[src/rtl/pong_pkg.sv]
// pong_pkg: shared types and default geometry for the Pong ball logic.
// Coordinates are 10-bit unsigned on ports; arithmetic is done in 11-bit
// signed so that a step past an edge is seen as negative or oversized
// instead of wrapping.
package pong_pkg;

    localparam int COORD_W = 10;
    localparam int POS_W   = COORD_W + 1;

    localparam int DEF_SCREEN_W    = 640;
    localparam int DEF_SCREEN_H    = 480;
    localparam int DEF_BALL        = 8;
    localparam int DEF_PADDLE_H    = 64;
    localparam int DEF_PADDLE_FACE = 24;
    localparam int DEF_WIN_SCORE   = 9;
    localparam int DEF_SCORE_HOLD  = 500;

    typedef enum logic [1:0] {
        ST_IDLE   = 2'd0,
        ST_MOVE   = 2'd1,
        ST_SCORED = 2'd2,
        ST_OVER   = 2'd3
    } ball_state_e;

    function automatic logic signed [POS_W-1:0] to_pos(input logic [COORD_W-1:0] v);
        return $signed({1'b0, v});
    endfunction

    function automatic logic [3:0] sat_inc(input logic [3:0] s, input logic [3:0] lim);
        return (s >= lim) ? lim : s + 4'd1;
    endfunction

endpackage

[src/rtl/tick_edge_detect.sv]
// tick_edge_detect: brings the 1 kHz tick into clk_in and turns each rising
// edge into a one-cycle step pulse, three clk_in cycles after the rise.
// A valid pipeline follows the data through the flops so that a tick that is
// already high when reset releases is not mistaken for a fresh rise.
module tick_edge_detect (
    input  logic clk_in,
    input  logic rst_n,
    input  logic tick_in,
    output logic step
);

    logic       sync_1;
    logic       sync_2;
    logic       tick_prev;
    logic [2:0] vld_pipe;

    // Two-flop synchronizer, history flop and registered rising-edge pulse.
    always_ff @(posedge clk_in or negedge rst_n) begin
        if (!rst_n) begin
            sync_1    <= 1'b0;
            sync_2    <= 1'b0;
            tick_prev <= 1'b0;
            vld_pipe  <= 3'b000;
            step      <= 1'b0;
        end else begin
            sync_1    <= tick_in;
            sync_2    <= sync_1;
            tick_prev <= sync_2;
            vld_pipe  <= {vld_pipe[1:0], 1'b1};
            step      <= sync_2 & ~tick_prev & vld_pipe[2];
        end
    end

endmodule

[src/rtl/ball_controller.sv]
// ball_controller: ball motion, wall/paddle bounces, scoring and serve flow.
// Build option: define BALL_SPEEDUP_EN to make each paddle hit raise the
// speed by one (max 4), reset to 1 on every point. Default: speed fixed at 1.
//
//   state  | meaning
//   IDLE   | ball parked, waiting for serve
//   MOVE   | ball advances one increment per step
//   SCORED | ball recentred, pausing SCORE_HOLD steps before play resumes
//   OVER   | a player reached WIN_SCORE; serve clears scores and goes IDLE
module ball_controller
    import pong_pkg::*;
#(
    parameter int SCREEN_W    = DEF_SCREEN_W,
    parameter int SCREEN_H    = DEF_SCREEN_H,
    parameter int BALL        = DEF_BALL,
    parameter int PADDLE_H    = DEF_PADDLE_H,
    parameter int PADDLE_FACE = DEF_PADDLE_FACE,
    parameter int WIN_SCORE   = DEF_WIN_SCORE,
    parameter int SCORE_HOLD  = DEF_SCORE_HOLD
) (
    input  logic               clk_in,
    input  logic               rst_n,
    input  logic               tick_in,
    input  logic               serve,
    input  logic [COORD_W-1:0] paddle_l_y,
    input  logic [COORD_W-1:0] paddle_r_y,
    output logic [COORD_W-1:0] ball_x,
    output logic [COORD_W-1:0] ball_y,
    output logic [3:0]         score_l,
    output logic [3:0]         score_r,
    output logic               point_l,
    output logic               point_r,
    output logic               game_over
);

    localparam int HOLD_W = (SCORE_HOLD < 2) ? 1 : $clog2(SCORE_HOLD + 1);
    localparam int OVL_W  = COORD_W + 2;

    localparam logic signed [POS_W-1:0] X_MAX  = POS_W'(SCREEN_W - BALL);
    localparam logic signed [POS_W-1:0] Y_MAX  = POS_W'(SCREEN_H - BALL);
    localparam logic signed [POS_W-1:0] FACE_L = POS_W'(PADDLE_FACE);
    localparam logic signed [POS_W-1:0] FACE_R = POS_W'(SCREEN_W - PADDLE_FACE - BALL);
    localparam logic [COORD_W-1:0]      X_CTR  = COORD_W'((SCREEN_W - BALL) / 2);
    localparam logic [COORD_W-1:0]      Y_CTR  = COORD_W'((SCREEN_H - BALL) / 2);
    localparam logic [3:0]              WIN    = 4'(WIN_SCORE);

    ball_state_e         state;
    logic                dx_pos;
    logic                dy_pos;
    logic [2:0]          speed;
    logic [HOLD_W-1:0]   hold_cnt;
    logic                step_pulse;

    logic signed [POS_W-1:0] cur_x;
    logic signed [POS_W-1:0] cur_y;
    logic signed [POS_W-1:0] step_amt;
    logic signed [POS_W-1:0] nx;
    logic signed [POS_W-1:0] ny;
    logic [OVL_W-1:0]        ball_bot;
    logic [OVL_W-1:0]        ball_top;
    logic                    overlap_l;
    logic                    overlap_r;
    logic [COORD_W-1:0]      x_nxt;
    logic [COORD_W-1:0]      y_nxt;
    logic                    dx_nxt;
    logic                    dy_nxt;
    logic                    hit;
    logic                    score_for_l;
    logic                    score_for_r;
    logic [3:0]              score_l_inc;
    logic [3:0]              score_r_inc;

    tick_edge_detect u_tick_edge (
        .clk_in  (clk_in),
        .rst_n   (rst_n),
        .tick_in (tick_in),
        .step    (step_pulse)
    );

    // Candidate next position; each axis is resolved on its own so corner hits compose.
    always_comb begin
        cur_x     = to_pos(ball_x);
        cur_y     = to_pos(ball_y);
        step_amt  = $signed({{(POS_W-3){1'b0}}, speed});
        nx        = dx_pos ? (cur_x + step_amt) : (cur_x - step_amt);
        ny        = dy_pos ? (cur_y + step_amt) : (cur_y - step_amt);
        ball_top  = {2'b00, ball_y};
        ball_bot  = {2'b00, ball_y} + OVL_W'(BALL);
        overlap_l = (ball_bot > {2'b00, paddle_l_y}) &&
                    (ball_top < ({2'b00, paddle_l_y} + OVL_W'(PADDLE_H)));
        overlap_r = (ball_bot > {2'b00, paddle_r_y}) &&
                    (ball_top < ({2'b00, paddle_r_y} + OVL_W'(PADDLE_H)));

        y_nxt  = ny[COORD_W-1:0];
        dy_nxt = dy_pos;
        if (ny <= 0) begin
            y_nxt  = '0;
            dy_nxt = 1'b1;
        end else if (ny >= Y_MAX) begin
            y_nxt  = Y_MAX[COORD_W-1:0];
            dy_nxt = 1'b0;
        end

        x_nxt       = nx[COORD_W-1:0];
        dx_nxt      = dx_pos;
        hit         = 1'b0;
        score_for_l = 1'b0;
        score_for_r = 1'b0;
        if (!dx_pos && (nx <= FACE_L) && overlap_l) begin
            x_nxt  = FACE_L[COORD_W-1:0];
            dx_nxt = 1'b1;
            hit    = 1'b1;
        end else if (dx_pos && (nx >= FACE_R) && overlap_r) begin
            x_nxt  = FACE_R[COORD_W-1:0];
            dx_nxt = 1'b0;
            hit    = 1'b1;
        end else if (nx <= 0) begin
            score_for_r = 1'b1;
        end else if (nx >= X_MAX) begin
            score_for_l = 1'b1;
        end

        score_l_inc = sat_inc(score_l, WIN);
        score_r_inc = sat_inc(score_r, WIN);
    end

    // Game state machine: serve handling, motion, scoring and the post-point pause.
    always_ff @(posedge clk_in or negedge rst_n) begin
        if (!rst_n) begin
            state    <= ST_IDLE;
            ball_x   <= X_CTR;
            ball_y   <= Y_CTR;
            dx_pos   <= 1'b1;
            dy_pos   <= 1'b1;
            score_l  <= 4'd0;
            score_r  <= 4'd0;
            point_l  <= 1'b0;
            point_r  <= 1'b0;
            hold_cnt <= '0;
        end else begin
            point_l <= 1'b0;
            point_r <= 1'b0;
            case (state)
                ST_IDLE: begin
                    if (serve) state <= ST_MOVE;
                end
                ST_MOVE: begin
                    if (step_pulse) begin
                        dy_pos <= dy_nxt;
                        if (score_for_l || score_for_r) begin
                            ball_x   <= X_CTR;
                            ball_y   <= Y_CTR;
                            hold_cnt <= HOLD_W'(SCORE_HOLD);
                            // The ball is served back toward whoever conceded.
                            dx_pos   <= score_for_l;
                            if (score_for_l) begin
                                point_l <= 1'b1;
                                score_l <= score_l_inc;
                                state   <= (score_l_inc == WIN) ? ST_OVER : ST_SCORED;
                            end else begin
                                point_r <= 1'b1;
                                score_r <= score_r_inc;
                                state   <= (score_r_inc == WIN) ? ST_OVER : ST_SCORED;
                            end
                        end else begin
                            ball_x <= x_nxt;
                            ball_y <= y_nxt;
                            dx_pos <= dx_nxt;
                        end
                    end
                end
                ST_SCORED: begin
                    if (step_pulse) begin
                        if (hold_cnt <= HOLD_W'(1)) begin
                            hold_cnt <= '0;
                            state    <= ST_MOVE;
                        end else begin
                            hold_cnt <= hold_cnt - HOLD_W'(1);
                        end
                    end
                end
                ST_OVER: begin
                    if (serve) begin
                        score_l <= 4'd0;
                        score_r <= 4'd0;
                        state   <= ST_IDLE;
                    end
                end
                default: state <= ST_IDLE;
            endcase
        end
    end

`ifdef BALL_SPEEDUP_EN
    // Speed ramps with each paddle return and drops back to 1 after a point.
    always_ff @(posedge clk_in or negedge rst_n) begin
        if (!rst_n) begin
            speed <= 3'd1;
        end else if ((state == ST_MOVE) && step_pulse) begin
            if (score_for_l || score_for_r) begin
                speed <= 3'd1;
            end else if (hit && (speed < 3'd4)) begin
                speed <= speed + 3'd1;
            end
        end
    end
`else
    // Fixed speed; paddle hits then only affect direction.
    logic hit_unused;
    assign hit_unused = hit;
    assign speed      = 3'd1;
`endif

    // OVER is the only state that flags the end of the game.
    always_comb game_over = (state == ST_OVER);

endmodule
[config.mk]
export PLATFORM = asap7
export DESIGN_NAME = ball_controller
export DESIGN_NICKNAME = d
export VERILOG_FILES = /design/src/rtl/pong_pkg.sv /design/src/rtl/tick_edge_detect.sv /design/src/rtl/ball_controller.sv
export SDC_FILE = /design/constraint.sdc
export NUM_CORES = 1
export LEC_CHECK = 0
export BUFFER_PORTS_ARGS = -buffer_cell BUFx2_ASAP7_75t_R
export CORE_ASPECT_RATIO = 1.75
export CORE_MARGIN = 1.2
export CORE_UTILIZATION = 55
export CORNER = TC
export DETAILED_ROUTE_END_ITERATION = 8
export PLACE_DENSITY = 0.77
export SYNTH_ARGS = -nofsm -noshare
export SYNTH_HDL_FRONTEND = slang
export SYNTH_SLANG_ARGS = --single-unit
[constraint.sdc]
# times in ps, capacitances in fF
create_clock -name clk_in -period 1300 [get_ports clk_in]
set_clock_uncertainty 5 [all_clocks]
set_input_delay 65 -clock clk_in [delete_from_list [all_inputs] [get_ports clk_in]]
set_output_delay 65 -clock clk_in [all_outputs]
set_load 3 [all_outputs]
==> results of run 1 <==
synth_stat cells (all sizes together) (10+ instances only):
cell type	number
INV	68
AND3	27
OA21	32
XNOR2	21
AO21	39
BUF	38
NAND2	25
OAI21	19
AOI21	16
OR3	23
AO32	17
AO221	12
DFFASRHQN	49
OR2	15
OR4	14
NOR2	16
OR5	10
AND4	14
AOI22	10
AND2	38
registers in the layout, indices dropped and copies added (netlist names), 2 cells and up:
| signal | count |
|---|---|
| ball_y | 9 |
| ball_x | 10 |
| hold_cnt | 9 |
| u_tick_edge.vld_pipe | 3 |
| state | 2 |
| score_l | 4 |
| score_r | 4 |
final timing paths:
check / startpoint / to / cells after the start
hold reg to reg: u_tick_edge.vld_pipe[1]$_DFF_PN0_ / u_tick_edge.vld_pipe[2]$_DFF_PN0_ / 1
max in group asynchronous: rst_n / ball_x[3]$_DFFE_PN1P_ / 2
setup reg to reg: dx_pos$_DFFE_PN1P_ / hold_cnt[3]$_DFFE_PN0P_ / 11
min in group asynchronous: rst_n / ball_x[9]$_DFFE_PN0P_ / 2
hold / removal: tick_in / u_tick_edge.sync_1$_DFF_PN0_ / 2
setup / recovery: dx_pos$_DFFE_PN1P_ / hold_cnt[3]$_DFFE_PN0P_ / 11
cell type report:
type / instances / area [µm²]
clock inverters: 3 / 0.2624
fillers: 752 / 48.27
inverters: 68 / 3.018
flip-flops and latches: 49 / 18.57
repair buffers: 55 / 4.024
tie cells: 51 / 2.231
well taps: 110 / 3.208
multi-input cells: 420 / 48.20
clock buffers: 5 / 0.5103
layer usage:
layer	vias to the layer above	share of wire (%)
M2	3195	31
M3	333	60
M1	2185	-
M5	0	2.6
M6	0	0
M4	46	6.6
M7	-	0
power by group through the flow:
stage          Combinational, µW  Sequential, µW  Clock, µW
6_report                     154            72.9       23.5
5_1_grt                      160            74.2       24.9
4_1_cts                      153            72.6       23.8
3_5_place_dp                 153            73.7          0
3_3_place_gp                 151            73.4          0
2_1_floorplan                159            51.1          0
per-stage QoR:
step                util (%)  std cells  setup slack (ps)  cell area [µm²]
floorplan                  -        626             778.8            75.31
global placement       61.72        752             593.2            79.18
detailed placement     61.72        752             575.7            79.18
CTS                    62.38        761             578.3            80.03
global route           62.38        761             546.7            80.03
finish                 62.38        761             561.2            80.03
kinds of logic (layout without fill, tap and decap cells):
family,Yosys count,after routing,synth area share (%)
XOR/XNOR,26,26,5.759
flip-flops,49,49,25.39
other,2,51,0.1196
AND/OR/NAND/NOR,194,194,25.31
buffers and inverters,106,131,8.609
adder cells (fa/ha/maj),9,9,1.913
AO/OA/AOI/OAI,191,191,32.90
worst max-delay path: stages, from the launching register on:
cell         delay [ps]
DFFASRHQNx1         133
INVx1                90
FAx1                 83
INVx1                49
OA31x2               44
AO22x1               35
OA21x2               27
OAI21x1              22
AND3x1               54
AO221x1              99
AND2x2               46
AO32x1               27
what timing repair did:
action / CTS / global route
hold endpoints to repair: 1 / 0
setup buffers: 0 / 0
gates resized for setup: 0 / 0
hold buffers: 1 / 0
endpoints found under the setup margin: 0 / 0
==> impl_results.md, run 1 <==
- Period minus WS final: 738.8 ps
- RSZ-0062 raised after global routing: no
- Initial Utilization: 57.02%
- Worst-Skew Late Latency: 60 ps
- Most common cell after layout, fill and taps aside: INVx1
- YS warnings: 1
- Final nets: 677
- Top-area cell type share of the netlist area: 25.39%
- Vias in the first global route: 5480
- Die Span Y: 17.66 µm
- F_max: 1354 MHz
- Peak supply drop: 0.9993 mV
- Flop pwr share: 29.1%
- Endpoints failing setup: 0
- Dominant cells by area after synthesis: DFFASRHQNx1 (25%), AND2x2 (4.5%), AO21x1 (4.5%)
- WP data required: 1338 ps
- Max-slew violations: 0
- Cts bufs inserted: 5
- Total wire length: 1588 µm
- Sw power: 119.7 µW
- DRT iter0 DRCs: 177
- CTS tree: built
- Die width: 11.12 µm
- Leading cell types in the layout, fill and taps excluded: INVx1 (65), BUFx2 (54), TIEHIx1 (50)
- WHS: 13.70 ps
- Die ar.: 196.3 µm²
- Routed len/inst: 2.087 µm
- Port Buffers: 53
- Max_cap viols: 0
- Ratio of cells with drive above 1 in the final layout: 33.03%
- Post-Syn Area: 73.16 µm²
- M4 usage: 1.740%
- Clock buffer depth: 2
- P_int: 130.9 µW
- Logic pwr share: 61.5%
- Area added between synthesis and finish: 9.387%
- Wl on M2: 486 µm
- Slew @ Worst Pin: 222.1 ps
- Hold WC Path Type: input port to flop
- PwrDens: 3131 mW/mm²
- Most used DFF post-synth: DFFASRHQNx1
- Fin crit share: 56.83%
- DR WL M4: 105 µm
- Net Sw Frac: 47.75%
- Pwr Total: 250.6 µW
- Most used routing layer: M3
- M3 WL: 953 µm
- Status: finished clean
- Largest net degree at the start of global routing: 50
- Global Route Usage Sum: 9.826%
- CP Class: flop to flop
- Critical path endpoint category: flop
- RD Place Congestion: 0.6129
- CTS Sinks: 49
- Register area share after synthesis: 25.39%
- Worst-path clk slew: 29 ps
- M2 Usage GRT: 17.97%
- Leading area contributor after synthesis: DFFASRHQNx1
- CTS H-tree lvls: 2
- Vias: 5759
- M3 Use GR: 24.74%
- Post-Syn Area per Cell: 0.1268 µm²
- Leakage Power: 0.06187 µW
- Final hold vios: 0
- Routed Antenna Nets: 0
- Post-synthesis cell count: 577
- Netlist cell types: 48
- Post-DP HPWL: 1262 µm
- Root Buffer: BUFx4
- Reg-to-reg setup timing slack: 561 ps
- Yosys reg bits: 49
- Total gr overflow: 0
- Ports: 55
- Crit path max fanout: 22
- Core area: 128.3 µm²
- Worst path arrival time: 777 ps
- Clock network power share: 9.4%
- FP Rows: 55
- Setup TNS: 0 ps
- DRC: 0
- N_diodes: 0
- CP Launch Type: flop
- First drt pass iteration count: 4
- Via density: 7.568
- First-pass GRT wire length: 2572 µm
- Worst relative slew slack: 30.58%
- Asr flop ratio synth: 100.0%
Note: power is estimated with default switching activity, not from simulation.
==> run 2: changes to the inputs <==
==> constraint.sdc (replaced) <==
# times in ps, capacitances in fF
create_clock -name clk_in -period 710 [get_ports clk_in]
set_clock_uncertainty 5 [all_clocks]
set_input_delay 35.5 -clock clk_in [delete_from_list [all_inputs] [get_ports clk_in]]
set_output_delay 35.5 -clock clk_in [all_outputs]
set_load 3 [all_outputs]
==> run 2 against run 1 <==
  * Worst hold slack got worse by 11 ps
  * Critical path depth increased by 1
  * Design area increased by 0.38%
  * Global-route usage increased by 0.058 points
  * Cell count increased by 0.39%
  * Sequential cell count unchanged
  * Die area unchanged
  * Critical endpoint is now ball_y[0]$_DFFE_PN0P_
  * Clock power increased by 97%
  * Worst setup slack got worse by 490 ps
  * Highest routed layer unchanged
==> impl_results.md, run 2 (synthesis results as in run 1) <==
- Status: finished clean (unchanged)
- N_diodes: 0 (unchanged)
- M3 WL: 940 µm (was 953 µm)
- Initial Utilization: 57.02% (unchanged)
- Cts bufs inserted: 5 (unchanged)
- DRC: 0 (unchanged)
- Post-DP HPWL: 1256 µm (was 1262 µm)
- DR WL M4: 125 µm (was 105 µm)
- Core area: 128.3 µm² (unchanged)
- RD Place Congestion: 0.6108 (was 0.6129)
- First drt pass iteration count: 4 (unchanged)
- DRT iter0 DRCs: 178 (was 177)
- CTS H-tree lvls: 2 (unchanged)
- Ratio of cells with drive above 1 in the final layout: 33.33% (was 33.03%)
- Worst path arrival time: 672 ps (was 777 ps)
- WP data required: 748 ps (was 1338 ps)
- Period minus WS final: 633.9 ps (was 738.8 ps)
- Ports: 55 (unchanged)
- PwrDens: 5767 mW/mm² (was 3131 mW/mm²)
- Top reg by flops: ball_x (unchanged)
- CP Launch Type: flop (unchanged)
- Clock buffer depth: 2 (unchanged)
- First-pass GRT wire length: 2562 µm (was 2572 µm)
- Worst hold stages: 3 (was 2)
- Port Buffers: 53 (unchanged)
- Hold path start: tick_in (unchanged)
- Worst-Skew Late Latency: 60 ps (about the same)
- Max_cap viols: 0 (unchanged)
- RSZ-0062 raised after global routing: no (unchanged)
- Max-slew violations: 0 (unchanged)
- Crit path max fanout: 15 (was 22)
- Largest register FFs: 10 (unchanged)
- WHS Endpoint: u_tick_edge.sync_1$_DFF_PN0_ (unchanged)
- Root Buffer: BUFx4 (unchanged)
- Peak supply drop: 2.526 mV (was 0.9993 mV)
- Routed len/inst: 2.089 µm (was 2.087 µm)
- RR Endpoint: ball_y[0]$_DFFE_PN0P_ (was hold_cnt[3]$_DFFE_PN0P_)
- Wl on M2: 473 µm (was 486 µm)
- Vias: 5847 (was 5759)
- Final nets: 680 (was 677)
- Worst relative slew slack: 25.87% (was 30.58%)
- Cell Area, Placed: 79.27 µm² (was 79.18 µm²)
- Die width: 11.12 µm (unchanged)
- CTS resizes: 0 (unchanged)
- Largest net degree at the start of global routing: 50 (unchanged)
- R2R depth: 12 (was 11)
- Leakage Power: 0.06243 µW (was 0.06187 µW)
- Placed cell count: 753 (was 752)
- Post-route insts no fill: 764 (was 761)
- F_max: 1578 MHz (was 1354 MHz)
- CP Class: flop to flop (unchanged)
- Area added between synthesis and finish: 9.805% (was 9.387%)
- Final hold vios: 0 (unchanged)
- Die ar.: 196.3 µm² (unchanged)
- Slew @ Worst Pin: 237.2 ps (was 222.1 ps)
- Via density: 7.653 (was 7.568)
- Endpoints failing setup: 0 (unchanged)
- CTS Sinks: 49 (unchanged)
- Hold WC Path Type: input port to flop (unchanged)
- FP Rows: 55 (unchanged)
- Reg-to-reg setup timing slack: 76 ps (was 561 ps)
- Final Cell Area: 80.34 µm² (was 80.03 µm²)
- Worst-path clk slew: 28 ps (was 29 ps)
- Setup TNS: 0 ps (unchanged)
- Total wire length: 1596 µm (was 1588 µm)
- Biggest regs: ball_x x10, ball_y x9, hold_cnt x9 (unchanged)
- Die Span Y: 17.66 µm (unchanged)
- Critical path endpoint category: flop (unchanged)
- CTS tree: built (unchanged)
- Critical R2R Launch: dy_pos$_DFFE_PN1P_ (was dx_pos$_DFFE_PN1P_)
- Routed Antenna Nets: 0 (unchanged)
- Most common cell after layout, fill and taps aside: INVx1 (unchanged)
- Total gr overflow: 0 (unchanged)
- Pwr Total: 463.3 µW (was 250.6 µW)
- Vias in the first global route: 5487 (was 5480)
- Leading cell types in the layout, fill and taps excluded: INVx1 (65), BUFx2 (56), TIEHIx1 (50) (was INVx1 (65), BUFx2 (54), TIEHIx1 (50))
- Global Route Usage Sum: 9.884% (was 9.826%)
- Fin crit share: 89.28% (was 56.83%)
[run 2: worst max-delay path, stage by stage (launching register included)]
cell and delay (ps):
DFFASRHQNx1 112, INVx1 65, FAx1 55, INVx1 41, FAx1 63, OA31x2 53, OA22x2 33, XNOR2x2 41
AND2x2 20, AO221x1 34, NAND3x1 30, AND5x1 47, AO21x1 17
[run 2: repair_timing]
item	4_1_cts	5_1_grt
hold buffers	3	0
endpoints found under the hold margin	2	0
setup buffers	0	0
[run 2: area by class of cell]
type,instances,area [µm²]
Inverter,68,3.018
Clock buffer,6,0.6853
Tap cell,110,3.208
Tie cell,51,2.231
Fill cell,739,47.97
Clock inverter,2,0.1604
Multi-Input combinational cell,420,48.20
Timing Repair Buffer,58,4.257
Sequential cell,49,18.57
[run 2: per-layer routing]
metal	up-vias	part of all wire [%]	track usage (%)
M2	3224	30	17.98
M5	0	3.5	2.491
M4	62	7.8	1.843
M3	373	59	24.68
M7	-	0	0
M1	2188	-	-
M6	0	0	0
[run 2: how the worst max path moves through the flow]
stage	start	to	slack [ps]	depth (start not counted)
after global routing	dy_pos$_DFFE_PN1P_	ball_y[0]$_DFFE_PN0P_	66	12
after detailed placement	dy_pos$_DFFE_PN1P_	ball_y[1]$_DFFE_PN0P_	87	12
final	dy_pos$_DFFE_PN1P_	ball_y[0]$_DFFE_PN0P_	76	12
after CTS	dy_pos$_DFFE_PN1P_	ball_y[0]$_DFFE_PN0P_	88	12
after floorplan	dx_pos$_DFFE_PN1P_	hold_cnt[8]$_DFFE_PN0P_	189	14
after global placement	dy_pos$_DFFE_PN1P_	ball_y[0]$_DFFE_PN0P_	109	12
[run 2: metrics by stage]
step	util (%)	hold slack [ps]	worst slack (ps)
4_1_cts	62.61	1.822	88.27
3_5_place_dp	61.78	36.03	86.75
2_1_floorplan	-	3.832	188.8
6_report	62.61	2.758	76.14
3_3_place_gp	61.78	35.98	109.0
5_1_grt	62.61	0.07590	66.35
[run 2: report_power, final]
group	total, µW	switching, µW	internal, µW
registers	134	53.9	80.1
logic	283	138	145
clock network	46.2	27.4	18.8
==> run 3: changes to the inputs <==
--- a/config.mk
+++ b/config.mk
@@ -8,10 +8,10 @@
 export BUFFER_PORTS_ARGS = -buffer_cell BUFx2_ASAP7_75t_R
 export CORE_ASPECT_RATIO = 1.75
 export CORE_MARGIN = 1.2
-export CORE_UTILIZATION = 55
+export CORE_UTILIZATION = 61
 export CORNER = TC
 export DETAILED_ROUTE_END_ITERATION = 8
-export PLACE_DENSITY = 0.77
+export PLACE_DENSITY = 0.83
 export SYNTH_ARGS = -nofsm -noshare
 export SYNTH_HDL_FRONTEND = slang
 export SYNTH_SLANG_ARGS = --single-unit
==> run 3 against run 2 <==
  * Design area grew 0.25%
  * Power rose by 0.49%
  * Worst hold slack improved by 5.1 ps
  * Core utilization is 6.0 points higher
  * Combinational power barely moved
  * Critical path type unchanged
  * Die area fell by 8.1%
==> impl_results.md, run 3 (synthesis results as in run 1) <==
- Worst path arrival time: 673 ps (was 672 ps)
- WP data required: 752 ps (was 748 ps)
- Cts bufs inserted: 5 (unchanged)
- Final Cell Area: 80.54 µm² (was 80.34 µm²)
- Leading cell types in the layout, fill and taps excluded: INVx1 (65), BUFx2 (57), TIEHIx1 (50) (was INVx1 (65), BUFx2 (56), TIEHIx1 (50))
- Most common cell after layout, fill and taps aside: INVx1 (unchanged)
- First-pass GRT wire length: 2597 µm (was 2562 µm)
- Hold path start: serve (was tick_in)
- Ports: 55 (unchanged)
- Total wire length: 1616 µm (was 1596 µm)
- Critical path endpoint category: flop (unchanged)
- CTS H-tree lvls: 2 (unchanged)
- PwrDens: 5781 mW/mm² (was 5767 mW/mm²)
- R2R depth: 12 (unchanged)
- WHS Endpoint: state[0]$_DFFE_PN0P_ (was u_tick_edge.sync_1$_DFF_PN0_)
- Slew @ Worst Pin: 248.6 ps (was 237.2 ps)
- # fillers: 659 (was 739)
- Routed Antenna Nets: 0 (unchanged)
- CP Launch Type: flop (unchanged)
- Worst-path clk slew: 33 ps (was 28 ps)
- Peak supply drop: 1.881 mV (was 2.526 mV)
- DRT iter0 DRCs: 140 (was 178)
- F_max: 1584 MHz (was 1578 MHz)
- Max-slew violations: 0 (unchanged)
- Total gr overflow: 0 (unchanged)
- Die Span Y: 16.89 µm (was 17.66 µm)
- Vias: 5874 (was 5847)
- Setup repair bufs after CTS: 0 (unchanged)
- Initial Utilization: 62.29% (was 57.02%)
- RD Place Congestion: 0.6013 (was 0.6108)
- CTS resizes: 0 (unchanged)
- First drt pass iteration count: 4 (unchanged)
- Global Route Usage Sum: 10.90% (was 9.884%)
- Period minus WS final: 631.3 ps (was 633.9 ps)
- DRC: 0 (unchanged)
- Reg-to-reg setup timing slack: 79 ps (was 76 ps)
- Die ar.: 180.3 µm² (was 196.3 µm²)
- Largest net degree at the start of global routing: 50 (unchanged)
- Core area: 117.5 µm² (was 128.3 µm²)
- Worst relative slew slack: 22.33% (was 25.87%)
- Largest register FFs: 10 (unchanged)
- Setup TNS: 0 ps (unchanged)
- Leakage Power: 0.06247 µW (was 0.06243 µW)
- Fin crit share: 88.92% (was 89.28%)
- CTS tree: built (unchanged)
- Vias in the first global route: 5623 (was 5487)
- Via density: 7.719 (was 7.653)
- Crit path max fanout: 15 (unchanged)
- Max_cap viols: 0 (unchanged)
- RR Endpoint: ball_y[0]$_DFFE_PN0P_ (unchanged)
- RSZ-0062 raised after global routing: no (unchanged)
- Cell Area, Placed: 79.15 µm² (was 79.27 µm²)
- Status: finished clean (unchanged)
- Ratio of cells with drive above 1 in the final layout: 33.44% (was 33.33%)
- Routed len/inst: 2.124 µm (was 2.089 µm)
- Root Buffer: BUFx4 (unchanged)
- CP Class: flop to flop (unchanged)
- FP Rows: 53 (was 55)
- N_diodes: 0 (unchanged)
- Top reg by flops: ball_x (unchanged)
- Endpoints failing setup: 0 (unchanged)
- Post-DP HPWL: 1279 µm (was 1256 µm)
- Worst-Skew Late Latency: 61 ps (was 60 ps)
- Clock buffer depth: 2 (unchanged)
- Hold WC Path Type: input port to flop (unchanged)
- Die width: 10.68 µm (was 11.12 µm)
- Pwr Total: 465.6 µW (was 463.3 µW)
- Final hold vios: 0 (unchanged)
- Finished Core Util: 68.57% (was 62.61%)
- Critical R2R Launch: dy_pos$_DFFE_PN1P_ (unchanged)
- Area added between synthesis and finish: 10.08% (was 9.805%)
- Biggest regs: ball_x x10, ball_y x9, hold_cnt x9 (unchanged)
- Final nets: 681 (was 680)
- Worst hold stages: 4 (was 3)
- CTS Sinks: 49 (unchanged)
- Port Buffers: 53 (unchanged)
## run 3: cell types whose count changed in the layout (fill, tap and decap cells not counted)
cell and delta:
BUFx2 +1, INVx6 +2, CKINVDCx6p67 +1, INVx4 -1, INVx3 -1, BUFx8 -1
## run 3: critical path, stage by stage, from the launching register on
cell         delay, ps
DFFASRHQNx1        112
INVx1               66
FAx1                55
INVx1               41
FAx1                61
OA31x2              51
OA22x2              32
XNOR2x2             41
AND2x2              20
AO221x1             34
NAND3x1             30
AND5x1              47
AO21x1              18
## run 3: repair_timing
| action | 4_1_cts | 5_1_grt |
|---|---|---|
| endpoints found under the setup margin | 0 | 0 |
| endpoints found under the hold margin | 2 | 0 |
| hold buffers | 4 | 0 |
## run 3: final cells by class
class / instances / area (µm²) / share of cell area [%]
Sequential cell: 49 / 18.57 / 23.06
Multi-Input combinational cell: 420 / 48.20 / 59.85
Clock buffer: 5 / 0.5103 / 0.6336
Tap cell: 106 / 3.091 / 3.838
Tie cell: 51 / 2.231 / 2.770
Clock inverter: 3 / 0.5832 / 0.7241
Timing Repair Buffer: 59 / 4.330 / 5.377
Inverter: 68 / 3.018 / 3.747
## run 3: how the worst max path moves through the flow
stage	startpoint	endpoint	slack, ps	cells past startpoint
finish	dy_pos$_DFFE_PN1P_	ball_y[0]$_DFFE_PN0P_	79	12
CTS	dy_pos$_DFFE_PN1P_	ball_y[0]$_DFFE_PN0P_	87	12
floorplan	dx_pos$_DFFE_PN1P_	hold_cnt[8]$_DFFE_PN0P_	189	14
global route	dy_pos$_DFFE_PN1P_	ball_y[0]$_DFFE_PN0P_	63	12
detailed placement	dy_pos$_DFFE_PN1P_	ball_y[0]$_DFFE_PN0P_	87	12
global placement	dy_pos$_DFFE_PN1P_	ball_y[0]$_DFFE_PN0P_	104	12
## run 3: metrics by stage
stage / instances / hold slack (ps) / worst slack [ps]
floorplan: 626 / 3.832 / 188.8
global placement: 749 / 35.87 / 103.7
detailed placement: 749 / 36.11 / 86.73
CTS: 761 / 6.792 / 87.35
global route: 761 / 7.345 / 62.87
finish: 761 / 7.863 / 78.70
## run 3: power by group
| part | total, µW | internal, µW | leakage (µW) | switching, µW |
|---|---|---|---|---|
| Sequential | 132 | 80.0 | 0.00843 | 51.7 |
| Clock | 47.5 | 16.3 | 0.00108 | 31.2 |
| Combinational | 286 | 145 | 0.0530 | 141 |
## run 3: routing by layer
metal	routed length [µm]	GRT usage (%)
M5	78	3.645
M4	125	2.041
M7	0	0
M3	952	27.02
M6	0	0
M2	461	19.11
